File: src/rtl/pc_ctrl_pkg.sv
// Shared encodings for the exception/PC-source controller: mux select codes, FSM states,
// exception causes and the fixed exception vector bytes.
package pc_ctrl_pkg;

    localparam logic [2:0] PcSrcAlu       = 3'b000;
    localparam logic [2:0] PcSrcAluOut    = 3'b001;
    localparam logic [2:0] PcSrcInstr     = 3'b010;
    localparam logic [2:0] PcSrcEpc       = 3'b011;
    localparam logic [2:0] PcSrcExcTarget = 3'b100;
    localparam logic [2:0] PcSrcVecOpcode = 3'b101;
    localparam logic [2:0] PcSrcVecOvf    = 3'b110;
    localparam logic [2:0] PcSrcVecDiv0   = 3'b111;

    localparam logic [7:0] VecOpcode = 8'd253;
    localparam logic [7:0] VecOvf    = 8'd254;
    localparam logic [7:0] VecDiv0   = 8'd255;

    localparam int unsigned CntW = 3;

    typedef enum logic [2:0] {
        StIdle,
        StSaveEpc,
        StLoadVec,
        StMemWait,
        StJump
    } state_e;

    typedef enum logic [1:0] {
        CauseNone   = 2'b00,
        CauseOpcode = 2'b01,
        CauseOvf    = 2'b10,
        CauseDiv0   = 2'b11
    } cause_e;

    // Opcode beats overflow beats divide-by-zero.
    function automatic cause_e prio_cause(input logic opc, input logic ovf, input logic div0);
        if (opc) begin
            return CauseOpcode;
        end else if (ovf) begin
            return CauseOvf;
        end else if (div0) begin
            return CauseDiv0;
        end
        return CauseNone;
    endfunction

    function automatic logic [2:0] vec_pcsource(input cause_e cause);
        logic [2:0] sel;
        unique case (cause)
            CauseOpcode: sel = PcSrcVecOpcode;
            CauseOvf:    sel = PcSrcVecOvf;
            CauseDiv0:   sel = PcSrcVecDiv0;
            default:     sel = PcSrcAlu;
        endcase
        return sel;
    endfunction

endpackage

File: src/rtl/mem_wait_counter.sv
// Down-counter that times the exception vector memory read; done flags a zero count.
module mem_wait_counter
    import pc_ctrl_pkg::*;
(
    input  logic            clk,
    input  logic            reset_n,
    input  logic            i_load,
    input  logic [CntW-1:0] i_load_val,
    input  logic            i_dec,
    output logic            o_done
);

    logic [CntW-1:0] r_cnt;

    always_ff @(posedge clk or negedge reset_n) begin
        if (!reset_n) begin
            r_cnt <= '0;
        end else if (i_load) begin
            r_cnt <= i_load_val;
        end else if (i_dec && (r_cnt != '0)) begin
            r_cnt <= r_cnt - 1'b1;
        end
    end

    assign o_done = (r_cnt == '0);

endmodule

File: src/rtl/exception_pc_ctrl.sv
// PC source / exception sequencer: forwards normal PC updates while idle and, on an exception,
// saves EPC, loads the vector address, reads the handler byte and jumps to it.
module exception_pc_ctrl
    import pc_ctrl_pkg::*;
#(
    parameter int unsigned MEM_LATENCY = 2
) (
    input  logic        clk,
    input  logic        reset_n,
    input  logic        pc_req,
    input  logic [1:0]  pc_src_req,
    input  logic        cond_ok,
    input  logic        exc_opcode,
    input  logic        exc_ovf,
    input  logic        exc_div0,
    input  logic [7:0]  mem_byte,
    output logic [2:0]  pcsource,
    output logic        pc_write,
    output logic        epc_write,
    output logic        mem_read,
    output logic [31:0] exc_target,
    output logic        busy,
    output logic [1:0]  exc_cause
);

    state_e     r_state;
    cause_e     r_cause;
    logic [2:0] r_pcsource;
    logic       r_pc_write;
    logic       r_epc_write;
    logic       r_mem_read;
    logic       r_busy;
    logic [7:0] r_vec_byte;

    logic       w_exc;
    logic       w_cnt_load;
    logic       w_cnt_dec;
    logic       w_cnt_done;
    logic       w_norm_write;

    assign w_exc        = exc_opcode | exc_ovf | exc_div0;
    // The branch condition only gates ALUOut; other sources load unconditionally.
    assign w_norm_write = pc_req && ((pc_src_req != 2'b01) || cond_ok);
    assign w_cnt_load   = (r_state == StLoadVec);
    assign w_cnt_dec    = (r_state == StMemWait) && !w_cnt_done;

    mem_wait_counter u_mem_wait_counter (
        .clk        (clk),
        .reset_n    (reset_n),
        .i_load     (w_cnt_load),
        .i_load_val (CntW'(MEM_LATENCY - 1)),
        .i_dec      (w_cnt_dec),
        .o_done     (w_cnt_done)
    );

    always_ff @(posedge clk or negedge reset_n) begin
        if (!reset_n) begin
            r_state     <= StIdle;
            r_cause     <= CauseNone;
            r_pcsource  <= PcSrcAlu;
            r_pc_write  <= 1'b0;
            r_epc_write <= 1'b0;
            r_mem_read  <= 1'b0;
            r_busy      <= 1'b0;
            r_vec_byte  <= '0;
        end else begin
            // Strobes are single-cycle unless a state re-asserts them.
            r_pc_write  <= 1'b0;
            r_epc_write <= 1'b0;
            r_mem_read  <= 1'b0;
            unique case (r_state)
                StIdle: begin
                    if (w_exc) begin
                        r_state     <= StSaveEpc;
                        r_epc_write <= 1'b1;
                        r_busy      <= 1'b1;
                        r_cause     <= prio_cause(exc_opcode, exc_ovf, exc_div0);
                    end else if (w_norm_write) begin
                        r_pc_write <= 1'b1;
                        r_pcsource <= {1'b0, pc_src_req};
                    end
                end
                StSaveEpc: begin
                    r_state    <= StLoadVec;
                    r_pc_write <= 1'b1;
                    r_pcsource <= vec_pcsource(r_cause);
                end
                StLoadVec: begin
                    r_state    <= StMemWait;
                    r_mem_read <= 1'b1;
                end
                StMemWait: begin
                    if (w_cnt_done) begin
                        r_state    <= StJump;
                        r_pc_write <= 1'b1;
                        r_pcsource <= PcSrcExcTarget;
                        r_vec_byte <= mem_byte;
                    end else begin
                        r_mem_read <= 1'b1;
                    end
                end
                StJump: begin
                    r_state <= StIdle;
                    r_busy  <= 1'b0;
                end
                default: begin
                    r_state <= StIdle;
                    r_busy  <= 1'b0;
                end
            endcase
        end
    end

    assign pcsource   = r_pcsource;
    assign pc_write   = r_pc_write;
    assign epc_write  = r_epc_write;
    assign mem_read   = r_mem_read;
    assign busy       = r_busy;
    assign exc_target = {24'h000000, r_vec_byte};
    assign exc_cause  = r_cause;

endmodule

File: config.mk
export PLATFORM = asap7
export DESIGN_NAME = exception_pc_ctrl
export DESIGN_NICKNAME = d
export VERILOG_FILES = /design/src/rtl/pc_ctrl_pkg.sv /design/src/rtl/mem_wait_counter.sv /design/src/rtl/exception_pc_ctrl.sv
export SDC_FILE = /design/constraint.sdc
export NUM_CORES = 1
export LEC_CHECK = 0
export BUFFER_PORTS_ARGS = -buffer_cell BUFx2_ASAP7_75t_R
export CAP_MARGIN = 40
export CORE_MARGIN = 2
export CORE_UTILIZATION = 45
export CORNER = BC
export DETAILED_ROUTE_END_ITERATION = 16
export PLACE_DENSITY_LB_ADDON = 0.25
export SLEW_MARGIN = 20
export SYNTH_ARGS = -nofsm -noshare
export SYNTH_HDL_FRONTEND = slang
export SYNTH_SLANG_ARGS = --single-unit
File: constraint.sdc
# times in ps, capacitances in fF
create_clock -name clk -period 220 [get_ports clk]
set_clock_uncertainty 5 [all_clocks]
set_input_delay 11 -clock clk [delete_from_list [all_inputs] [get_ports clk]]
set_output_delay 11 -clock clk [all_outputs]
set_load 3 [all_outputs]
== After elaboration in Yosys (flattened, before gate mapping) ==
Index checks and enable logic that the tools add are counted.
Storage, ports and cells
  input bits: 17
  word-level logic and storage cells: 68
  register bits after elaboration: 23
  output and inout bits: 41
Cells by class
  add/subtract/negate cells: 1
  muxes and demuxes: 28
  bitwise logic cells: 3
  equality and inequality tests: 11
  reduce and logical (&&, ||, !) cells: 16
Operators by type and width (count)
  $mux W3: 6
  $pmux W3 S3: 2
  $mux W1: 12
  $pmux W3 S4: 1
  $mux W2: 4
  $ne A2 B2 Y1 const B: 4
  $reduce_and A2 Y1: 4
  $eq A3 B2 Y1 const B: 2
  $logic_not A3 Y1: 2
  $reduce_bool A3 Y1: 2
  $eq A2 B2 Y1 const B: 2
  $pmux W1 S2: 2
  $reduce_and A4 Y1: 1
  $eq A3 B1 Y1 const B: 1
  $logic_and A1 B1 Y1: 3
  $pmux W1 S3: 1
  $reduce_or A3 Y1: 1
  $sub A3 B1 Y3 const B: 1
  $eq A2 B1 Y1 const B: 1
  $ne A2 B1 Y1 const B: 1
  $or A1 B1 Y1: 2
  $reduce_bool A2 Y1: 1
  $logic_not A1 Y1: 1
  $logic_or A1 B1 Y1: 1
  $not A1 Y1: 1

== Longest topological paths before layout ==
Gate-level depths: netlist of run 1.
  depth after elaboration: 6
  gate-level depth with buffers: 7
  gate-level depth less buffers: 5

== Cells and area by module ==
A second synthesis of run 1 with hierarchy kept.
Second synthesis, totals
  cells, all modules: 145
  area, all modules: 19.318 µm²
By module, submodules not included
  exception_pc_ctrl: cells each 127, times used 1, area an instance 16.782 µm², sequential area each 7.582 µm²
  mem_wait_counter: cells each 18, times used 1, area an instance 2.537 µm², sequential area each 1.137 µm²

== Worst setup path after synthesis of run 1 ==
Ideal clock, no wire load.
  path type: register -> register
  from: register u_mem_wait_counter.r_cnt[0]
  to: register r_pcsource[0], in the netlist pcsource[0]
  arrival: 171.6 ps
  data required time: 200.0 ps
  setup slack: 28.4 ps
  clock period less this slack: 191.6 ps
  path buffers: 1
  cell stages (with the launch flop): 7
  setup time: 15.0 ps
  path through: DFFASRHQNx1 > AND3x1 > OR4x1 > OA211x2 > BUFx6f > OA211x2 > AOI21x1
On the way
  word-level cells in the longest chain between the ends: 3
Ends and longest elaborated chain
  start, declared: line mem_wait_counter.sv:13  | logic [CntW-1:0] r_cnt;
  start signal, assigned: line mem_wait_counter.sv:19  | r_cnt <= i_load_val;
  start signal, assigned: line mem_wait_counter.sv:21  | r_cnt <= r_cnt - 1'b1;
  $logic_not A3 Y1: line mem_wait_counter.sv:25  | assign o_done = (r_cnt == '0);
  $ne A2 B2 Y1 (no line)
  $reduce_and A4 Y1 (no line)
  end signal, assigned: line exception_pc_ctrl.sv:60  | r_pcsource <= PcSrcAlu;
  end signal, assigned: line exception_pc_ctrl.sv:80  | r_pcsource <= {1'b0, pc_src_req};
  end signal, assigned: line exception_pc_ctrl.sv:86  | r_pcsource <= vec_pcsource(r_cause);
  end, declared: line exception_pc_ctrl.sv:28  | logic [2:0] r_pcsource;
Every way passes these cells.
A chain may end at the register's enable or synchronous reset.

== Worst setup path in the final report of run 1 ==
  from: register r_state[1]
  to: register r_vec_byte[4]
On the way
  word-level cells in the longest chain between the ends: 2
Ends and longest elaborated chain
  start, declared: line exception_pc_ctrl.sv:26  | state_e r_state;
  start signal, assigned: line exception_pc_ctrl.sv:58  | r_state <= StIdle;
  start signal, assigned: line exception_pc_ctrl.sv:74  | r_state <= StSaveEpc;
  start signal, assigned: line exception_pc_ctrl.sv:84  | r_state <= StLoadVec;
  $eq A3 B2 Y1: line exception_pc_ctrl.sv:71  | unique case (r_state)
  $reduce_and A2 Y1 (no line)
  end signal, assigned: line exception_pc_ctrl.sv:97  | r_vec_byte <= mem_byte;
  end, declared: line exception_pc_ctrl.sv:33  | logic [7:0] r_vec_byte;
Every way passes these cells.

==> results of run 1 <==
area by class of cell:
| type | count | area (um2) | area share |
|---|---|---|---|
| clock buffers | 4 | 0.292 | 0.0124 |
| inverters | 27 | 1.24 | 0.0527 |
| multi-input cells | 55 | 5.60 | 0.238 |
| flip-flops and latches | 23 | 8.72 | 0.371 |
| well taps | 44 | 1.28 | 0.0546 |
| tie cells | 47 | 2.06 | 0.0874 |
| repair buffers | 59 | 4.33 | 0.184 |
metrics by stage:
| stage | std cells | setup WS, ps | cell area, um2 | total power, W | util |
|---|---|---|---|---|---|
| 5_1_grt | 259 | 12.2 | 23.5 | 0.000877 | 0.638 |
| 3_3_place_gp | 231 | 27.6 | 21.5 | 0.000761 | 0.582 |
| 3_5_place_dp | 231 | 24.6 | 21.5 | 0.000771 | 0.582 |
| 2_1_floorplan | 180 | 28.4 | 19.8 | 0.000699 | - |
| 6_report | 259 | 19.4 | 23.5 | 0.000843 | 0.638 |
| 4_1_cts | 259 | 20.0 | 23.5 | 0.000849 | 0.638 |
tightest hold or removal path, stage by stage:
cell and delay [ps]:
BUFx2 10, BUFx2 12, AND3x1 18, AOI21x1 6
registers in the layout (all words and copies together) (netlist names):
register / count
r_vec_byte: 8
mem_read: 1
r_state: 3
epc_write: 1
u_mem_wait_counter.r_cnt: 3
pc_write: 1
busy: 1
pcsource: 3
exc_cause: 2
per-layer routing:
layer,up-vias,track usage,part of all wire
M2,675,0.0763,0.32
M7,-,0,0
M6,0,0,0
M4,37,0.0282,0.11
M1,512,-,-
M3,82,0.0974,0.50
M5,0,0.0233,0.073
worst max path at each step:
stage                                      to  slack (ps)  depth (start not counted)
floorplan             pcsource[0]$_DFFE_PN0P_          28                          6
global placement    r_vec_byte[7]$_DFFE_PN0P_          28                          5
detailed placement  r_vec_byte[4]$_DFFE_PN0P_          25                          5
CTS                 r_vec_byte[4]$_DFFE_PN0P_          20                          5
global route        r_vec_byte[5]$_DFFE_PN0P_          12                          5
finish              r_vec_byte[4]$_DFFE_PN0P_          19                          5
kinds of logic after synthesis:
| family | share of synthesized area |
|---|---|
| flops | 0.488 |
| compound gates | 0.169 |
| simple gates | 0.144 |
| other cells | 0.00489 |
| buf+inv | 0.194 |
where the power goes:
group          internal (W)  leakage (nW)  total [W]  switching (W)
registers          0.000251          2.64   0.000298      0.0000476
clock network     0.0000244         0.174  0.0000718      0.0000474
logic              0.000223          7.49   0.000473       0.000249
total              0.000499          10.3   0.000843       0.000344
synth_stat cells:
master,count
AND2x2,10
AND3x1,2
AND3x4,1
AND4x1,1
AO21x1,13
AO32x1,1
AOI21x1,4
AOI22x1,1
BUFx2,25
BUFx4f,1
BUFx6f,2
DFFASRHQNx1,23
INVx1,23
INVx2,4
NAND2x1,4
NAND2x2,1
OA211x2,5
OA21x2,2
OA31x2,1
OAI22x1,1
OR2x2,1
OR3x1,5
OR4x1,2
TIEHIx1,1
TIELOx1,1
==> results.py, run 1 <==
metrics = {
    "run_status": {
        "status": "completed",
    },
    "floorplanning": {
        "core_um2": 36.9,
        "initial_utilization": 0.485,
        "die_h_um": 10.3,
        "top_level_ports": 58,
        "rows": 22,
        "dieWidth_um": 10.3,
        "die_area_um2": 106,
    },
    "logic_synthesis": {
        "yosysTopAreaCell": "DFFASRHQNx1",
        "yosysSeqAreaShare": 0.488,
        "netlist_instances": 135,
        "synth_area_um2": 17.9,
        "syn_avg_cell_area_um2": 0.132,
        "ys_seq_elements": 23,
        "synth_top_area_frac": 0.488,
        "yosysWarnings": 1,
        "synth_cell_types": 25,
        "synthTopCellsByArea": "DFFASRHQNx1 49%, BUFx2 10%, AO21x1 6.4%",
    },
    "global_route": {
        "grtUsageTotal": 0.0461,
        "grt_pass1_wl_um": 642,
        "grt_pass1_vias": 1342,
        "grt_max_degree": 24,
        "grt.overflow.total": 0,
    },
    "layout": {
        "final_common_cell": "BUFx2",
        "num-nets-final": 233,
        "n_fill_cell": 203,
        "n_antenna_cell": 0,
        "layout-drive-gt1-share": 0.409,
        "area_delta_synth_final_pct": 31.6,
        "final_cell_mix": "61 x BUFx2, 24 x TIELOx1, 23 x INVx1, 23 x DFFASRHQNx1, 23 x TIEHIx1",
    },
    "detailed_routing": {
        "wl_m2_um": 126,
        "drt_pass1_iterations": 2,
        "drt_iter0_drc": 45,
        "vias": 1306,
        "vias_per_cell": 5.04,
        "drc": 0,
        "wl_per_cell_um": 1.54,
        "routed-wl-m3_um": 201,
        "wl_m4_um": 42,
        "wl_um": 399,
        "drtAntennaViolNets": 0,
    },
    "critical_path": {
        "critPathCaptureType": "flip-flop",
        "critPathLaunch": "r_state[1]$_DFFE_PN0P_",
        "arrival_ps": 220,
        "crit_chain": "INVx2 -> NAND2x1 -> OR4x1 -> INVx2 -> AO21x1",
        "slowest_stage": "DFFASRHQNx1",
        "required_ps": 239,
        "crit_buf_inv": 2,
        "critPathMaxFanout": 9,
        "r2r_cells": 5,
        "worstSetupStartpointType": "flip-flop",
        "max_stage_delay_ps": 59,
        "cp_top_family": "simple AND/OR/NAND/NOR gates",
        "r2r-end": "r_vec_byte[4]$_DFFE_PN0P_",
        "r2r-start": "r_state[1]$_DFFE_PN0P_",
        "cp_common_cell": "INVx2",
        "critPathKind": "reg -> reg",
        "regToRegSetupSlack_ps": 19,
    },
    "timing": {
        "finalCritPeriodShare": 0.912,
        "relSlewSlack": 0.769,
        "hold_viol": 0,
        "setup_violations": 0,
        "tightestPinTransition_ps": 73.9,
        "fmax_mhz": 4980,
        "finalSetupTns_ps": 0,
        "rsz0062_at_grt": "no",
        "drv_slew": 0,
        "layout_min_cycle_time_ps": 201,
        "hold-worst-slack_ps": 1.58,
    },
    "power": {
        "leakage_nw": 10.3,
        "pwr_density_cell_nw_per_um2": 35800,
        "vdd_drop_max_uv": 8140,
    },
    "clocking": {
        "cts_resized": 0,
        "cts-htree-levels": 1,
        "cts_hold_buffers": 24,
        "clock-sinks": 23,
        "root_buffer": "BUFx2",
        "cts_buffers": 3,
        "path_clk_slew_ps": 28,
        "cts_setup_buffers": 0,
        "tritoncts": "built",
        "cts_buffer_depth": 2,
        "clock_latency_ps": 36,
    },
    "flow_run": {
        "drv_cap": 0,
    },
    "placed_design": {
        "io_buffers": 33,
        "dp_hpwl_um": 326,
        "gp_congestion": 0.510,
    },
    "min_path": {
        "hold_start": "exc_ovf",
        "min_path_cells": 4,
        "hold_class": "in -> reg",
        "whs_endpoint": "exc_cause[0]$_DFFE_PN0P_",
    },
}
(Power assumes the default switching activity.)
==> run 2, diff against run 1 <==
SYNTH_HIERARCHICAL = 1   (was not set)
SYNTH_MINIMUM_KEEP_SIZE = 0   (was not set)
==> run 2 against run 1 <==
- final area rose by 5.5%
- critical path depth did not move
- maximum frequency rose by 5.3%
- largest power group unchanged
- critical path type unchanged
- routed wire length rose by 3.3%
- largest cell class unchanged
- highest routed layer unchanged
- flip-flop and latch count did not move
==> results.py, run 2 <==
metrics = {
    "run_status": {
        "status": "completed",
    },
    "logic_synthesis": {
        "synth-adder-area-share": 0,
        "netlist_instances": 145,
        "yosysSeqAreaShare": 0.451,
        "synth_top_area_frac": 0.451,
        "synth_commonest_cells": "27 x INVx1, 24 x BUFx2, 23 x DFFASRHQNx1",
        "syn_avg_cell_area_um2": 0.133,
        "yosysMostFrequentCell": "INVx1",
        "synth_cell_types": 29,
        "synthSimpleGateAreaFrac": 0.162,
        "yosysWarnings": 33,
        "yosysTopAreaCell": "DFFASRHQNx1",
        "async_flop_share": 1.00,
        "synth_compound_area_frac": 0.180,
        "ys_seq_elements": 23,
        "synthTopCellsByArea": "DFFASRHQNx1 45%, BUFx2 9.1%, INVx1 6.1%",
        "synth_area_um2": 19.3,
        "synth_comb_area_leader": "buffers and inverters",
        "dominantRegCellSynth": "DFFASRHQNx1",
        "synth_xor_area_frac": 0,
    },
    "global_route": {
        "grtUsageTotal": 0.0453,
        "grt.overflow.total": 0,
        "grt_max_degree": 24,
        "grt_pass1_wl_um": 648,
        "grt_pass1_vias": 1366,
    },
    "clocking": {
        "root_buffer": "BUFx2",
        "cts_buffer_depth": 2,
        "path_clk_slew_ps": 27,
        "cts_setup_buffers": 0,
        "clock_latency_ps": 35,
        "tritoncts": "built",
        "clock-sinks": 23,
        "cts_buffers": 3,
        "cts-htree-levels": 1,
    },
    "detailed_routing": {
        "wl_m2_um": 132,
        "wl_um": 412,
        "wl_per_cell_um": 1.51,
        "drt_pass1_iterations": 3,
        "drtAntennaViolNets": 0,
        "drc": 0,
        "drt_iter0_drc": 35,
        "vias_per_cell": 5.01,
        "routed-wl-m3_um": 200,
        "wl_m4_um": 43,
        "vias": 1362,
    },
    "placed_design": {
        "post_dp_cell_area_um2": 22.8,
        "dp_hpwl_um": 335,
        "io_buffers": 33,
        "gp_congestion": 0.514,
        "dpl.cell_count": 245,
    },
    "floorplanning": {
        "top_level_ports": 58,
        "core_um2": 40.2,
        "rows": 23,
        "die_h_um": 10.6,
        "initial_utilization": 0.480,
        "dieWidth_um": 10.6,
        "die_area_um2": 111,
    },
    "min_path": {
        "hold_start": "mem_byte[1]",
        "whs_endpoint": "r_vec_byte[1]$_DFFE_PN0P_",
        "min_path_cells": 5,
        "hold_class": "in -> reg",
    },
    "power": {
        "power.share.clock": 0.076,
        "vdd_drop_max_uv": 8680,
        "pwr-share-seq": 0.360,
        "p_switching_w": 0.000386,
        "leakage_nw": 10.8,
        "comb_power_share": 0.564,
        "p_sw_frac": 0.414,
        "pwr_density_cell_nw_per_um2": 37500,
        "intPower_w": 0.000545,
    },
    "critical_path": {
        "critPathMaxFanout": 6,
        "critPathCaptureType": "flip-flop",
        "worstSetupStartpointType": "flip-flop",
        "critPathKind": "reg -> reg",
        "r2r-start": "r_state[1]$_DFFE_PN0P_",
        "regToRegSetupSlack_ps": 29,
        "arrival_ps": 208,
        "r2r_cells": 5,
        "required_ps": 238,
        "r2r-end": "u_mem_wait_counter/r_cnt[1]$_DFFE_PN0P_",
    },
    "layout": {
        "fin_cells": 272,
        "final_area_um2": 24.8,
        "area_delta_synth_final_pct": 28.4,
        "top_register": "r_vec_byte",
        "largest_register_ff_count": 8,
        "post-route-util": 0.617,
        "regArea_um2": 8.72,
        "n_antenna_cell": 0,
        "layout-drive-gt1-share": 0.398,
        "final_cell_mix": "60 x BUFx2, 27 x INVx1, 26 x TIELOx1",
        "final_common_cell": "BUFx2",
        "multiInputGateArea_um2": 6.59,
        "n_fill_cell": 222,
        "num-nets-final": 244,
    },
    "flow_run": {
        "drv_cap": 0,
    },
    "timing": {
        "hold_viol": 0,
        "finalSetupTns_ps": 0,
        "drv_slew": 0,
        "relSlewSlack": 0.747,
        "layout_min_cycle_time_ps": 191,
        "tightestPinTransition_ps": 80.8,
        "setup_violations": 0,
        "finalCritPeriodShare": 0.866,
        "rsz0062_at_grt": "no",
        "fmax_mhz": 5250,
    },
}
==> run 2: worst max-delay path by stage <==
stage                                       startpoint                                       to
2_1_floorplan                   r_state[1]$_DFFE_PN0P_  u_mem_wait_counter/r_cnt[1]$_DFFE_PN0P_
3_3_place_gp                    r_state[1]$_DFFE_PN0P_  u_mem_wait_counter/r_cnt[1]$_DFFE_PN0P_
3_5_place_dp   u_mem_wait_counter/r_cnt[1]$_DFFE_PN0P_  u_mem_wait_counter/r_cnt[1]$_DFFE_PN0P_
4_1_cts                         r_state[1]$_DFFE_PN0P_  u_mem_wait_counter/r_cnt[1]$_DFFE_PN0P_
5_1_grt                         r_state[1]$_DFFE_PN0P_  u_mem_wait_counter/r_cnt[1]$_DFFE_PN0P_
6_report                        r_state[1]$_DFFE_PN0P_  u_mem_wait_counter/r_cnt[1]$_DFFE_PN0P_
==> run 2: kinds of logic after synthesis <==
| family | Yosys count |
|---|---|
| AOI/OAI and AO/OA | 29 |
| and+or+nand+nor | 32 |
| DFF | 23 |
| buffers and inverters | 58 |
| other | 3 |
==> run 2: layer usage <==
layer | global-route usage | part of all wire | vias to the layer above
M6 | 0 | 0 | 0
M2 | 0.0802 | 0.32 | 690
M1 | - | - | 541
M5 | 0.0253 | 0.087 | 0
M7 | 0 | 0 | -
M3 | 0.0928 | 0.49 | 93
M4 | 0.0232 | 0.10 | 38
==> run 2: cell type report <==
class                   count  area share
clock buffers               4      0.0118
multi-input cells          61       0.266
well taps                  46      0.0541
repair buffers             58       0.172
flip-flops and latches     23       0.351
inverters                  30      0.0576
tie cells                  50      0.0881
==> run 2: critical path, stage by stage, from the launching register on <==
cell	delay, ps
DFFASRHQNx1	64
INVx1	19
AND3x1	30
INVx4	11
AND5x1	30
AO221x2	17
==> run 2: stage by stage <==
step	hold slack, ps	total power, W	setup WS, ps
2_1_floorplan	-10.9	0.000788	42.1
3_3_place_gp	18.5	0.000848	38.8
3_5_place_dp	19.1	0.000858	35.1
4_1_cts	0.333	0.000935	30.9
5_1_grt	1.20	0.000968	23.6
6_report	1.25	0.000930	29.4
==> run 2: power by group through the flow <==
stage | Combinational [W] | Clock (W) | Sequential [W]
6_report | 0.000524 | 0.0000708 | 0.000335
5_1_grt | 0.000551 | 0.0000749 | 0.000342
4_1_cts | 0.000528 | 0.0000721 | 0.000335
3_5_place_dp | 0.000518 | 0 | 0.000341
3_3_place_gp | 0.000510 | 0 | 0.000338
2_1_floorplan | 0.000463 | 0 | 0.000325
==> run 2: what timing repair did <==
| item | in CTS | in global routing |
|---|---|---|
| hold endpoints to repair | 35 | 2 |
| hold buffers | 22 | 1 |
| resized for setup | 0 | 0 |
==> run 3, diff against run 2 <==
REMOVE_ABC_BUFFERS = 1   (was not set)
==> run 3 against run 2 <==
- critical endpoint unchanged
- sequential power about the same
- via count increased by 1.7%
- worst setup slack improved by 0.18 ps
- clock-buffer cell count did not move
==> results.py, run 3 (synthesis results as in run 2) <==
metrics = {
    "layout": {
        "final_cell_mix": "61 x BUFx2, 27 x INVx1, 26 x TIELOx1",
        "n_antenna_cell": 0,
        "layout-drive-gt1-share": 0.401,
        "largest_register_ff_count": 8,
        "final_area_um2": 24.9,
        "area_delta_synth_final_pct": 28.8,
        "final_common_cell": "BUFx2",
        "num-nets-final": 245,
        "top_register": "r_vec_byte",
    },
    "clocking": {
        "cts_buffer_depth": 2,
        "clock_latency_ps": 35,
        "path_clk_slew_ps": 27,
        "clock-sinks": 23,
        "cts_buffers": 3,
        "cts_resized": 0,
        "root_buffer": "BUFx2",
        "cts-htree-levels": 1,
        "tritoncts": "built",
        "cts_setup_buffers": 0,
    },
    "floorplanning": {
        "core_um2": 40.2,
        "initial_utilization": 0.480,
        "dieWidth_um": 10.6,
        "die_area_um2": 111,
        "rows": 23,
        "die_h_um": 10.6,
        "top_level_ports": 58,
    },
    "run_status": {
        "status": "completed",
    },
    "power": {
        "p_switching_w": 0.000384,
        "comb_power_share": 0.562,
        "intPower_w": 0.000545,
        "pwr-share-seq": 0.361,
        "leakage_nw": 10.8,
        "power.total_w": 0.000929,
        "power.share.clock": 0.077,
        "vdd_drop_max_uv": 9470,
        "pwr_density_cell_nw_per_um2": 37300,
        "p_sw_frac": 0.413,
    },
    "global_route": {
        "grt_pass1_vias": 1350,
        "grt_max_degree": 24,
        "grt.overflow.total": 0,
        "grt_pass1_wl_um": 630,
        "grtUsageTotal": 0.0439,
    },
    "placed_design": {
        "io_buffers": 33,
        "dp_slack_ps": 33.7,
        "post_dp_cell_area_um2": 22.8,
        "dp_hpwl_um": 329,
        "gp_congestion": 0.488,
    },
    "detailed_routing": {
        "drtAntennaViolNets": 0,
        "drc": 0,
        "wl_per_cell_um": 1.49,
        "vias": 1385,
        "drt_iter0_drc": 42,
        "vias_per_cell": 5.07,
        "drt_pass1_iterations": 4,
        "wl_um": 407,
    },
    "timing": {
        "drv_slew": 0,
        "tightestPinTransition_ps": 75.8,
        "finalCritPeriodShare": 0.866,
        "relSlewSlack": 0.763,
        "fmax_mhz": 5250,
        "setup_violations": 0,
        "hold_viol": 0,
        "hold-worst-slack_ps": 2.13,
        "layout_min_cycle_time_ps": 190,
        "finalSetupTns_ps": 0,
        "layout_setup_ws_ps": 29.6,
        "rsz0062_at_grt": "no",
    },
    "critical_path": {
        "critPathCaptureType": "flip-flop",
        "critPathKind": "reg -> reg",
        "worstSetupStartpointType": "flip-flop",
        "critPathMaxFanout": 6,
        "arrival_ps": 209,
        "required_ps": 238,
    },
    "flow_run": {
        "drv_cap": 0,
    },
    "min_path": {
        "hold_class": "in -> reg",
    },
}
[run 3: cell types whose count changed in the layout (fill, tap and decap cells not counted), sizes merged]
cell  before  now
BUF       62   63
[run 3: area by class of cell]
| cell class | instances | area, um2 |
|---|---|---|
| timing repair buffer | 59 | 4.33 |
| sequential | 23 | 8.72 |
| tap | 46 | 1.34 |
| fill | 235 | 15.4 |
| clock buffer | 4 | 0.292 |
| inverter | 30 | 1.43 |
| tie | 50 | 2.19 |
| multi-input combinational | 61 | 6.59 |
[run 3: power groups by stage]
stage | Sequential (W) | Combinational, W | Clock, W
floorplan | 0.000339 | 0.000404 | 0
global placement | 0.000339 | 0.000510 | 0
detailed placement | 0.000340 | 0.000517 | 0
CTS | 0.000336 | 0.000527 | 0.0000731
global route | 0.000342 | 0.000549 | 0.0000767
finish | 0.000335 | 0.000522 | 0.0000716
[run 3: timing repair]
item                                    CTS  global route
hold buffers                             24             0
endpoints found under the hold margin    35             0
endpoints found under the setup margin    0             0
[run 3: final timing paths]
path	slack, ps	depth (start not counted)	to	start
max	30	5	u_mem_wait_counter/r_cnt[1]$_DFFE_PN0P_	r_state[1]$_DFFE_PN0P_
min	2	4	exc_cause[0]$_DFFE_PN0P_	exc_ovf
max in group asynchronous	181	4	pcsource[2]$_DFFE_PN0P_	reset_n
min reg2reg	33	1	pcsource[0]$_DFFE_PN0P_	pcsource[0]$_DFFE_PN0P_
min in group asynchronous	9	4	exc_cause[1]$_DFFE_PN0P_	reset_n
max reg2reg	30	5	u_mem_wait_counter/r_cnt[1]$_DFFE_PN0P_	r_state[1]$_DFFE_PN0P_
[run 3: metrics by stage]
step                      utilization  cells
after CTS                       0.618    273
after global placement          0.568    245
after global routing            0.618    273
after floorplan                     -    164
final                           0.618    273
after detailed placement        0.568    245
[run 3: worst max-delay path, cell delays in order (launching register included)]
cell and delay, ps:
DFFASRHQNx1 64, INVx1 20, AND3x1 29, INVx4 11, AND5x1 30, AO221x2 17
[run 3: per-layer routing]
metal	share of wire	vias to the layer above	global-route usage	wire length, um
M4	0.093	35	0.0163	38
M6	0	0	0	0
M5	0.086	0	0.0250	35
M3	0.46	98	0.0884	188
M7	0	-	0	0
M1	-	543	-	-
M2	0.35	709	0.0847	144
